[config.mk]
export PLATFORM = ihp-sg13g2
export DESIGN_NAME = instr_fetch
export DESIGN_NICKNAME = d
export VERILOG_FILES = /design/src/rtl/instr_fetch_pkg.sv /design/src/rtl/instr_fetch_pc_next.sv /design/src/rtl/instr_fetch.sv
export SDC_FILE = /design/constraint.sdc
export NUM_CORES = 1
export LEC_CHECK = 0
export ABC_AREA = 1
export BUFFER_PORTS_ARGS = -buffer_cell sg13g2_buf_2
export CAP_MARGIN = 30
export CORE_MARGIN = 20
export CORE_UTILIZATION = 35
export CTS_BUF_LIST = sg13g2_buf_8
export DETAILED_ROUTE_END_ITERATION = 7
export MAX_ROUTING_LAYER = Metal4
export PLACE_DENSITY_LB_ADDON = 0.05
export SLEW_MARGIN = 20
export SYNTH_ARGS = -nofsm -noshare
export SYNTH_HDL_FRONTEND = slang
export SYNTH_SLANG_ARGS = --single-unit
[constraint.sdc]
create_clock -name clk -period 3.9 [get_ports clk]
set_input_delay 0.78 -clock clk [delete_from_list [all_inputs] [get_ports clk]]
set_output_delay 0.78 -clock clk [all_outputs]
set_load 0.1 [all_outputs]
[src/rtl/instr_fetch_pkg.sv]
// Shared types and constants for the instruction fetch stage.
// Holds the fetch FSM encoding, the canonical NOP word and the datapath widths.
package instr_fetch_pkg;

  localparam int XLEN     = 32;
  localparam int OPCODE_W = 7;

  // addi x0, x0, 0
  localparam logic [XLEN-1:0] NOP_INSTR = 32'h0000_0013;

  typedef enum logic [1:0] {
    FETCH = 2'd0,
    WAIT  = 2'd1,
    HOLD  = 2'd2
  } fetch_state_t;

  function automatic logic [XLEN-1:0] word_align(input logic [XLEN-1:0] addr);
    return {addr[XLEN-1:2], 2'b00};
  endfunction

endpackage

[src/rtl/instr_fetch_pc_next.sv]
// Next-PC arithmetic for the fetch stage: sequential increment and redirect mux.
// Purely combinational; the redirect target is forced onto a word boundary here.
module instr_fetch_pc_next
  import instr_fetch_pkg::*;
(
  input  logic [XLEN-1:0] pc,
  input  logic            pc_src,
  input  logic [XLEN-1:0] pc_target,
  output logic [XLEN-1:0] pc_plus4,
  output logic [XLEN-1:0] next_pc,
  output logic            target_misaligned
);

  // Natural 32-bit overflow gives the required wrap from 0xFFFF_FFFC to 0.
  assign pc_plus4          = pc + 32'd4;
  assign next_pc           = pc_src ? word_align(pc_target) : pc_plus4;
  assign target_misaligned = pc_src && (pc_target[1:0] != 2'b00);

endmodule

[src/rtl/instr_fetch.sv]
// Single-outstanding instruction fetch: FETCH issues a request, WAIT takes the
// response, HOLD presents the instruction until the consumer advances (stall low).
module instr_fetch
  import instr_fetch_pkg::*;
#(
  parameter logic [XLEN-1:0] RESET_PC = 32'h0000_0000
) (
  input  logic                clk,
  input  logic                rst_n,
  input  logic                stall,
  input  logic                PCSrc,
  input  logic [XLEN-1:0]     PCTarget,
  output logic                imem_req,
  output logic [XLEN-1:0]     imem_addr,
  input  logic                imem_rvalid,
  input  logic [XLEN-1:0]     imem_rdata,
  output logic [XLEN-1:0]     PC,
  output logic [XLEN-1:0]     PCPlus4,
  output logic [XLEN-1:0]     Instr,
  output logic [OPCODE_W-1:0] opcode,
  output logic                instr_valid,
  output logic                misalign_err
);

  fetch_state_t    state;
  fetch_state_t    state_next;
  logic [XLEN-1:0] pc_q;
  logic [XLEN-1:0] instr_q;
  logic [XLEN-1:0] next_pc;
  logic            misalign_q;
  logic            run_q;
  logic            target_misaligned;
  logic            advance;
  logic            capture;

  // run_q keeps the first request out of the reset cycle itself.
  assign advance = (state == HOLD) && !stall;
  assign capture = (state == WAIT) && imem_rvalid;

  instr_fetch_pc_next pc_next (
    .pc                (pc_q),
    .pc_src            (PCSrc),
    .pc_target         (PCTarget),
    .pc_plus4          (PCPlus4),
    .next_pc           (next_pc),
    .target_misaligned (target_misaligned)
  );

  always_ff @(posedge clk) begin
    if (!rst_n) begin
      state <= FETCH;
    end else begin
      state <= state_next;
    end
  end

  always_comb begin
    state_next = state;
    case (state)
      FETCH:   if (run_q)       state_next = WAIT;
      WAIT:    if (imem_rvalid) state_next = HOLD;
      HOLD:    if (!stall)      state_next = FETCH;
      default:                  state_next = FETCH;
    endcase
  end

  always_comb begin
    imem_req    = 1'b0;
    instr_valid = 1'b0;
    case (state)
      FETCH:   imem_req    = run_q;
      HOLD:    instr_valid = 1'b1;
      default: ;
    endcase
  end

  always_ff @(posedge clk) begin
    if (!rst_n) begin
      run_q      <= 1'b0;
      pc_q       <= word_align(RESET_PC);
      instr_q    <= NOP_INSTR;
      misalign_q <= 1'b0;
    end else begin
      run_q <= 1'b1;
      if (capture) begin
        instr_q <= imem_rdata;
      end
      if (advance) begin
        pc_q <= next_pc;
        if (target_misaligned) begin
          misalign_q <= 1'b1;
        end
      end
    end
  end

  assign PC           = pc_q;
  assign imem_addr    = pc_q;
  assign Instr        = instr_valid ? instr_q : NOP_INSTR;
  assign opcode       = Instr[OPCODE_W-1:0];
  assign misalign_err = misalign_q;

endmodule

==> flow_metrics.env, run 1 <==
export IMPL_period_needed_ns=3.608
export IMPL_cts_sinks=66
export IMPL_vias=3602
export IMPL_reg2reg_depth=15
export IMPL_hold_start="instr_q[11]"
export IMPL_cts_buffers=17
export IMPL_area_growth_pct=40.04
export IMPL_root_buffer="buf_8"
export IMPL_yosysTopAreaCell="dfrbpq_1"
export IMPL_crit_required_ns=3.12
export IMPL_grt_antenna_before_repair=0
export IMPL_r2r_slack_ns=1.27
export IMPL_die_area_mm2=0.03118
export IMPL_hold_end="instr_q[11]"
export IMPL_nets=792
export IMPL_dr_wl_metal3_mm=7.796
export IMPL_fp_dieW_um=176.6
export IMPL_remaining_drc_errors=0
export IMPL_cts_htree_levels=4
export IMPL_hp_class="reg -> reg"
export IMPL_drt_metal2_wl_mm=10.16
export IMPL_core_rowCount=35
export IMPL_ys_warn_count=1
export IMPL_die_h_um=176.6
export IMPL_crit_path_end_kind="output pin"
export IMPL_ys_top_cells_by_area="dfrbpq_1 50%, a21oi_1 8.8%, buf_1 7.6%"
export IMPL_grt_start_max_net_pins=17
export IMPL_clock_latency_ns=0.23
export IMPL_clock_skew_ns=0.01057
export IMPL_core_mm2=0.01804
export IMPL_p_per_area_mw_per_mm2=179.8
export IMPL_drv_fanout=1
export IMPL_multi_input_area_mm2=0.002413
export IMPL_final_antenna_net_count=0
export IMPL_status="finished, violations left"
export IMPL_period_share=0.9250
export IMPL_ys_types=21
export IMPL_clk_pin_slew_ns=0.03
export IMPL_p_leak_nw=595.3
export IMPL_yosysTopAreaCellShare=0.4952
export IMPL_route_metal4_wl_um=117
export IMPL_whs_path_depth=2
export IMPL_synthesis_area_mm2=0.006530
export IMPL_gp_congestion=0.7129
export IMPL_ios=207
export IMPL_start_kind="flop"
export IMPL_avgViaCountPerCell=4.901
export IMPL_worstPathArrival_ns=2.83
export IMPL_synthCells=460
export IMPL_fin_util=0.5070
export IMPL_tns_ns=0
export IMPL_slew_viol_final=0
export IMPL_tightest_slew_ns=0.2445
export IMPL_grt_overflow=0
export IMPL_initial_utilization=0.3621
export IMPL_hold_viol=0
export IMPL_dpl_hpwl_mm=14.98
export IMPL_antenna_cells=0
export IMPL_r2r_end="PC[30]"
export IMPL_ir_drop_mv=5.341
export IMPL_syn_avg_cell_area_um2=14.20
export IMPL_r2r_start="PC[2]"
export IMPL_timing_fmax_mhz=277.2
export IMPL_clockBufferDepth=2
export IMPL_critPathMaxStageDelay_ns=0.25
export IMPL_cp_slowest_cell="dfrbpq_1"
export IMPL_criticalPathCategory="reg -> out"
export IMPL_taps=0
export IMPL_drt_initial_drc_count=143
export IMPL_layout_drive_gt1_share=0.3061
export IMPL_rsz0062_at_grt="no"
export IMPL_grt_pass1_vias=3901
export IMPL_grt_pass1_wl_mm=26.65
export IMPL_portBuffers=200
export IMPL_synth_seq_cells=66
export IMPL_wl_per_cell_um=24.59
export IMPL_wl_mm=18.07
export IMPL_fill_cells=1128
export IMPL_first_pass_iters=4
export IMPL_regArea_mm2=0.003233
export IMPL_hold_buffers=0
export IMPL_violations="max-fanout violations"
export IMPL_cap_violations=0
export IMPL_setup_viol=0
export IMPL_crit_chain="nand2_2 > nor3_2 > nand4_1 > buf_2 > nor3_2 > nand4_1 > nor3_2 > nand4_1 > buf_2 > nor3_2 > nand3_1 > nor3_2 > nand2_1 > nand2_1 > and2_1 > buf_2"
export IMPL_slew_limit_headroom=0.9025
export IMPL_cts_tree="built"
export IMPL_grt_usage=0.1075
export IMPL_path_max_fanout=7
export IMPL_cp_common_cell="nor3_2"
export IMPL_synth_seq_area_share=0.4952
==> area by class of cell <==
type / instances / share of cell area
sequential: 66 / 0.3536
clock buffer: 17 / 0.04385
tie: 72 / 0.05714
timing repair buffer: 242 / 0.2321
multi-input combinational: 255 / 0.2639
clock inverter: 14 / 0.008333
inverter: 69 / 0.04107
==> critical path, delay by kind of cell, from the launching register on <==
kind | cells | cell delay, ns
buf+inv | 3 | 0.44
simple gates | 13 | 1.93
flops | 1 | 0.25
==> power by group <==
part           switching (mW)  internal [mW]
combinational           0.117         0.0402
clock                   0.208          0.327
sequential            0.00646          0.944
==> through the flow <==
step                hold WS, ns  instances  power [mW]  setup WS [ns]  instance area [um2]
finish                   0.2877        735       1.644         0.2925                 9145
global route             0.3091        735       1.700        0.02739                 9145
global placement         0.2787        697       1.114         0.5407                 8613
floorplan                0.2694        530       1.068        0.09227                 7038
detailed placement       0.2826        697       1.115         0.4047                 8613
CTS                      0.2913        728       1.656         0.1561                 9090
==> registers in the layout, summed over array words and instances (netlist names) <==
register,cells
state,2
run_q,1
misalign_err,1
PC,30
instr_q,32
==> cells in the mapped netlist <==
cell,instances
nand2_1,33
xnor2_1,11
xor2_1,7
a21oi_1,63
inv_1,69
and3_1,1
nand3_1,10
nand2_2,1
tielo,1
nand4_1,3
a22oi_1,23
and2_1,1
nor3_2,5
nor2b_1,8
nand2b_1,1
buf_1,68
nor2_1,36
tiehi,1
dfrbpq_1,66
a221oi_1,7
o21ai_1,45
==> placed cells by master, fill, tap and decap left out <==
master and n:
buf_2 202, inv_1 83, dfrbpq_1 66, tiehi 66, a21oi_1 63, o21ai_1 45
buf_1 40, nor2_1 36, nand2_1 33, a22oi_1 23, buf_8 17, xnor2_1 11
nand3_1 10, nor2b_1 8, xor2_1 7, a221oi_1 7, tielo 6, nor3_2 5
nand4_1 3, nand2_2 1, and3_1 1, and2_1 1, nand2b_1 1
==> worst max path at each step <==
stage,startpoint,to,slack (ns),depth (start not counted)
after floorplan,PC[2],PCPlus4[28],0.09,12
after global placement,PC[2],PCPlus4[31],0.54,14
after detailed placement,PC[2],PCPlus4[31],0.40,14
after CTS,PC[2],PCPlus4[31],0.16,14
after global routing,PC[2],PCPlus4[31],0.03,16
final,PC[2],PCPlus4[31],0.29,16
==> layer usage <==
metal | vias up | track usage | part of all wire
Metal5 | - | - | 0
Metal4 | 0 | 0 | 0.0065
Metal3 | 32 | 0.1204 | 0.43
Metal2 | 1593 | 0.1982 | 0.56
Metal1 | 1977 | - | -
==> cells by family after synthesis <==
kind of cell / share of synthesized area
compound gates: 0.2038
buf+inv: 0.1331
simple gates: 0.1256
flops: 0.4952
xor+xnor: 0.04002
other cells: 0.002223
==> timing repair <==
item | in CTS | in global routing
setup buffers | 0 | 7
gates resized for setup | 0 | 0
setup endpoints to repair | 0 | 5
(Power assumes the default switching activity.)
==> run 2, diff against run 1 <==
--- a/config.mk
+++ b/config.mk
@@ -5,7 +5,7 @@
 export SDC_FILE = /design/constraint.sdc
 export NUM_CORES = 1
 export LEC_CHECK = 0
-export ABC_AREA = 1
+export ABC_AREA = 0
 export BUFFER_PORTS_ARGS = -buffer_cell sg13g2_buf_2
 export CAP_MARGIN = 30
 export CORE_MARGIN = 20
==> run 2 against run 1 <==
  * Design area grew 14%
  * Critical endpoint is now PCPlus4[23]
  * Flip-flop and latch count is the same
  * Synthesized area grew 25%
  * First-iteration DRC count grew 49%
  * The run still ends with max-fanout violations unresolved
  * Combinational power grew 15%
  * Critical path depth shrank 9
  * Critical path type unchanged
  * Sequential share of layout area shrank 4.5 points
==> flow_metrics.env, run 2 <==
export IMPL_design_area_mm2=0.01047
export IMPL_rsz0062_at_grt="no"
export IMPL_violations="max-fanout violations"
export IMPL_r2r_start="PC[6]"
export IMPL_hold_viol=0
export IMPL_worstPathArrival_ns=2.20
export IMPL_slew_limit_headroom=0.7591
export IMPL_drv_fanout=1
export IMPL_crit_path_end_kind="output pin"
export IMPL_grt_start_max_net_pins=17
export IMPL_layout_drive_gt1_share=0.2677
export IMPL_grt_antenna_before_repair=0
export IMPL_synthCells=572
export IMPL_portBuffers=200
export IMPL_p_total_mw=1.668
export IMPL_final_cell_mix="200 x buf_2, 66 x dfrbpq_1, 66 x tiehi, 62 x buf_1, 61 x a21oi_1"
export IMPL_cts_buffers=17
export IMPL_drt_metal2_wl_mm=12.52
export IMPL_r2r_slack_ns=1.96
export IMPL_clockBufferDepth=2
export IMPL_synthFlopType="dfrbpq_1"
export IMPL_status="finished, violations left"
export IMPL_taps=0
export IMPL_cts_tree="built"
export IMPL_p_leak_nw=786.7
export IMPL_synth_seq_cells=66
export IMPL_cts_sinks=66
export IMPL_tns_ns=0
export IMPL_vias=4500
export IMPL_grt_pass1_vias=4818
export IMPL_ctsResizeCount=0
export IMPL_max_flop_register="instr_q"
export IMPL_initial_utilization=0.3625
export IMPL_remaining_drc_errors=0
export IMPL_syn_avg_cell_area_um2=14.21
export IMPL_cap_violations=0
export IMPL_hold_worst_slack_ns=0.2999
export IMPL_final_antenna_net_count=0
export IMPL_setup_viol=0
export IMPL_largest_register_ffs=32
export IMPL_yosysTopAreaCell="dfrbpq_1"
export IMPL_area_growth_pct=28.72
export IMPL_fp_dieW_um=192.4
export IMPL_critPathMaxStageDelay_ns=0.54
export IMPL_cp_slowest_cell="nand4_1"
export IMPL_dpl_hpwl_mm=18.81
export IMPL_root_buffer="buf_8"
export IMPL_ir_drop_mv=2.365
export IMPL_core_mm2=0.02243
export IMPL_ios=207
export IMPL_hold_start="misalign_err"
export IMPL_dp_cells=802
export IMPL_yosysMostFrequentCell="buf_1"
export IMPL_core_rowCount=39
export IMPL_wl_mm=22.87
export IMPL_tightest_slew_ns=0.6040
export IMPL_grt_overflow=0
export IMPL_ys_warn_count=1
export IMPL_p_per_area_mw_per_mm2=159.4
export IMPL_antenna_cells=0
export IMPL_clock_skew_ns=0.01266
export IMPL_drt_initial_drc_count=213
export IMPL_route_metal4_wl_um=189
export IMPL_reg2reg_depth=6
export IMPL_period_needed_ns=2.977
export IMPL_timing_fmax_mhz=335.9
export IMPL_clock_latency_ns=0.24
export IMPL_ys_top_cells_by_area="dfrbpq_1 40%, buf_1 7.0%, a21oi_1 6.8%"
export IMPL_r2r_end="PC[22]"
export IMPL_nets=890
export IMPL_ys_types=31
export IMPL_grt_usage=0.1131
export IMPL_final_common_cell="buf_2"
export IMPL_hp_class="reg -> reg"
export IMPL_postCtsSetupBuffers=0
export IMPL_critPathCapture="PCPlus4[23]"
export IMPL_hold_buffers=0
export IMPL_synth_common_cells="78 x buf_1, 66 x dfrbpq_1, 61 x a21oi_1, 58 x nand2_1, 57 x o21ai_1"
export IMPL_cp_common_cell="nor2_1"
export IMPL_wl_per_cell_um=27.46
export IMPL_dr_wl_metal3_mm=10.16
export IMPL_start_kind="flop"
export IMPL_post_dp_cell_area_mm2=0.009988
export IMPL_cp_startpoint="PC[6]"
export IMPL_crit_required_ns=3.12
export IMPL_synthesis_area_mm2=0.008130
export IMPL_crit_chain="nand4_1 > nor2_1 > buf_1 > nand2_1 > nor2_1 > xor2_1 > buf_2"
export IMPL_fill_cells=1433
export IMPL_die_h_um=192.4
export IMPL_period_share=0.7633
export IMPL_synth_seq_area_share=0.3977
export IMPL_first_pass_iters=4
export IMPL_cts_htree_levels=4
export IMPL_yosysTopAreaCellShare=0.3977
export IMPL_path_max_fanout=8
export IMPL_criticalPathCategory="reg -> out"
export IMPL_clk_pin_slew_ns=0.03
export IMPL_avgViaCountPerCell=5.402
export IMPL_gp_congestion=0.7287
export IMPL_final_cells=833
export IMPL_slew_viol_final=0
export IMPL_die_area_mm2=0.03702
export IMPL_grt_pass1_wl_mm=34.03
-- run 2: cell count changes in the layout (fill, tap and decap cells not counted), moves of 12 or more --
cell	previous run	this run
inv_1	83	25
and2_1	1	33
nand2_1	33	58
buf_1	40	62
nand3_1	10	26
a22oi_1	23	11
nand4_1	3	15
nor2_1	36	24
nor3_1	0	12
o21ai_1	45	57
-- run 2: kinds of logic (layout without fill, tap and decap cells) --
| family | count (synthesis) | after routing | synth area share |
|---|---|---|---|
| other cells | 2 | 72 | 0.001785 |
| xor+xnor | 29 | 29 | 0.05178 |
| buf+inv | 113 | 304 | 0.1198 |
| flops | 66 | 66 | 0.3977 |
| simple gates | 207 | 207 | 0.2334 |
| compound gates | 144 | 144 | 0.1709 |
| mux | 11 | 11 | 0.02455 |
-- run 2: power breakdown --
part,total [mW],switching [mW],internal [mW]
sequential,0.947,0.00895,0.938
clock,0.541,0.213,0.328
combinational,0.180,0.132,0.0479
total,1.67,0.354,1.31
-- run 2: cell type report --
class                      instances  area (um2)  area share
multi-input combinational        391        3908      0.3734
sequential                        66        3233      0.3089
timing repair buffer             262        2264      0.2164
tie                               72       522.5     0.04993
clock buffer                      17       401.0     0.03831
clock inverter                    14       76.20    0.007282
inverter                          11       59.88    0.005721
-- run 2: critical path: cells and delay by family (launching register included) --
kind,cells,cell delay (ns)
and+or+nand+nor,4,1.15
buffers and inverters,2,0.47
DFF,1,0.24
xor gates and xnor gates,1,0.11
-- run 2: metal layers --
metal	part of all wire	track usage
Metal4	0.0083	0
Metal5	0	-
Metal3	0.44	0.1282
Metal2	0.55	0.2067
-- run 2: worst min-delay path by stage --
stage                         to  slack [ns]  depth (start not counted)
finish              misalign_err        0.30                          2
global route        misalign_err        0.31                          2
CTS                 misalign_err        0.30                          2
detailed placement  misalign_err        0.29                          2
global placement    misalign_err        0.29                          2
floorplan            instr_q[10]        0.28                          2
-- run 2: per-stage QoR --
stage,worst slack (ns),util
4_1_cts,0.9117,0.4666
5_1_grt,0.7385,0.4666
2_1_floorplan,1.105,-
3_3_place_gp,1.204,0.4453
3_5_place_dp,1.163,0.4453
6_report,0.9232,0.4666
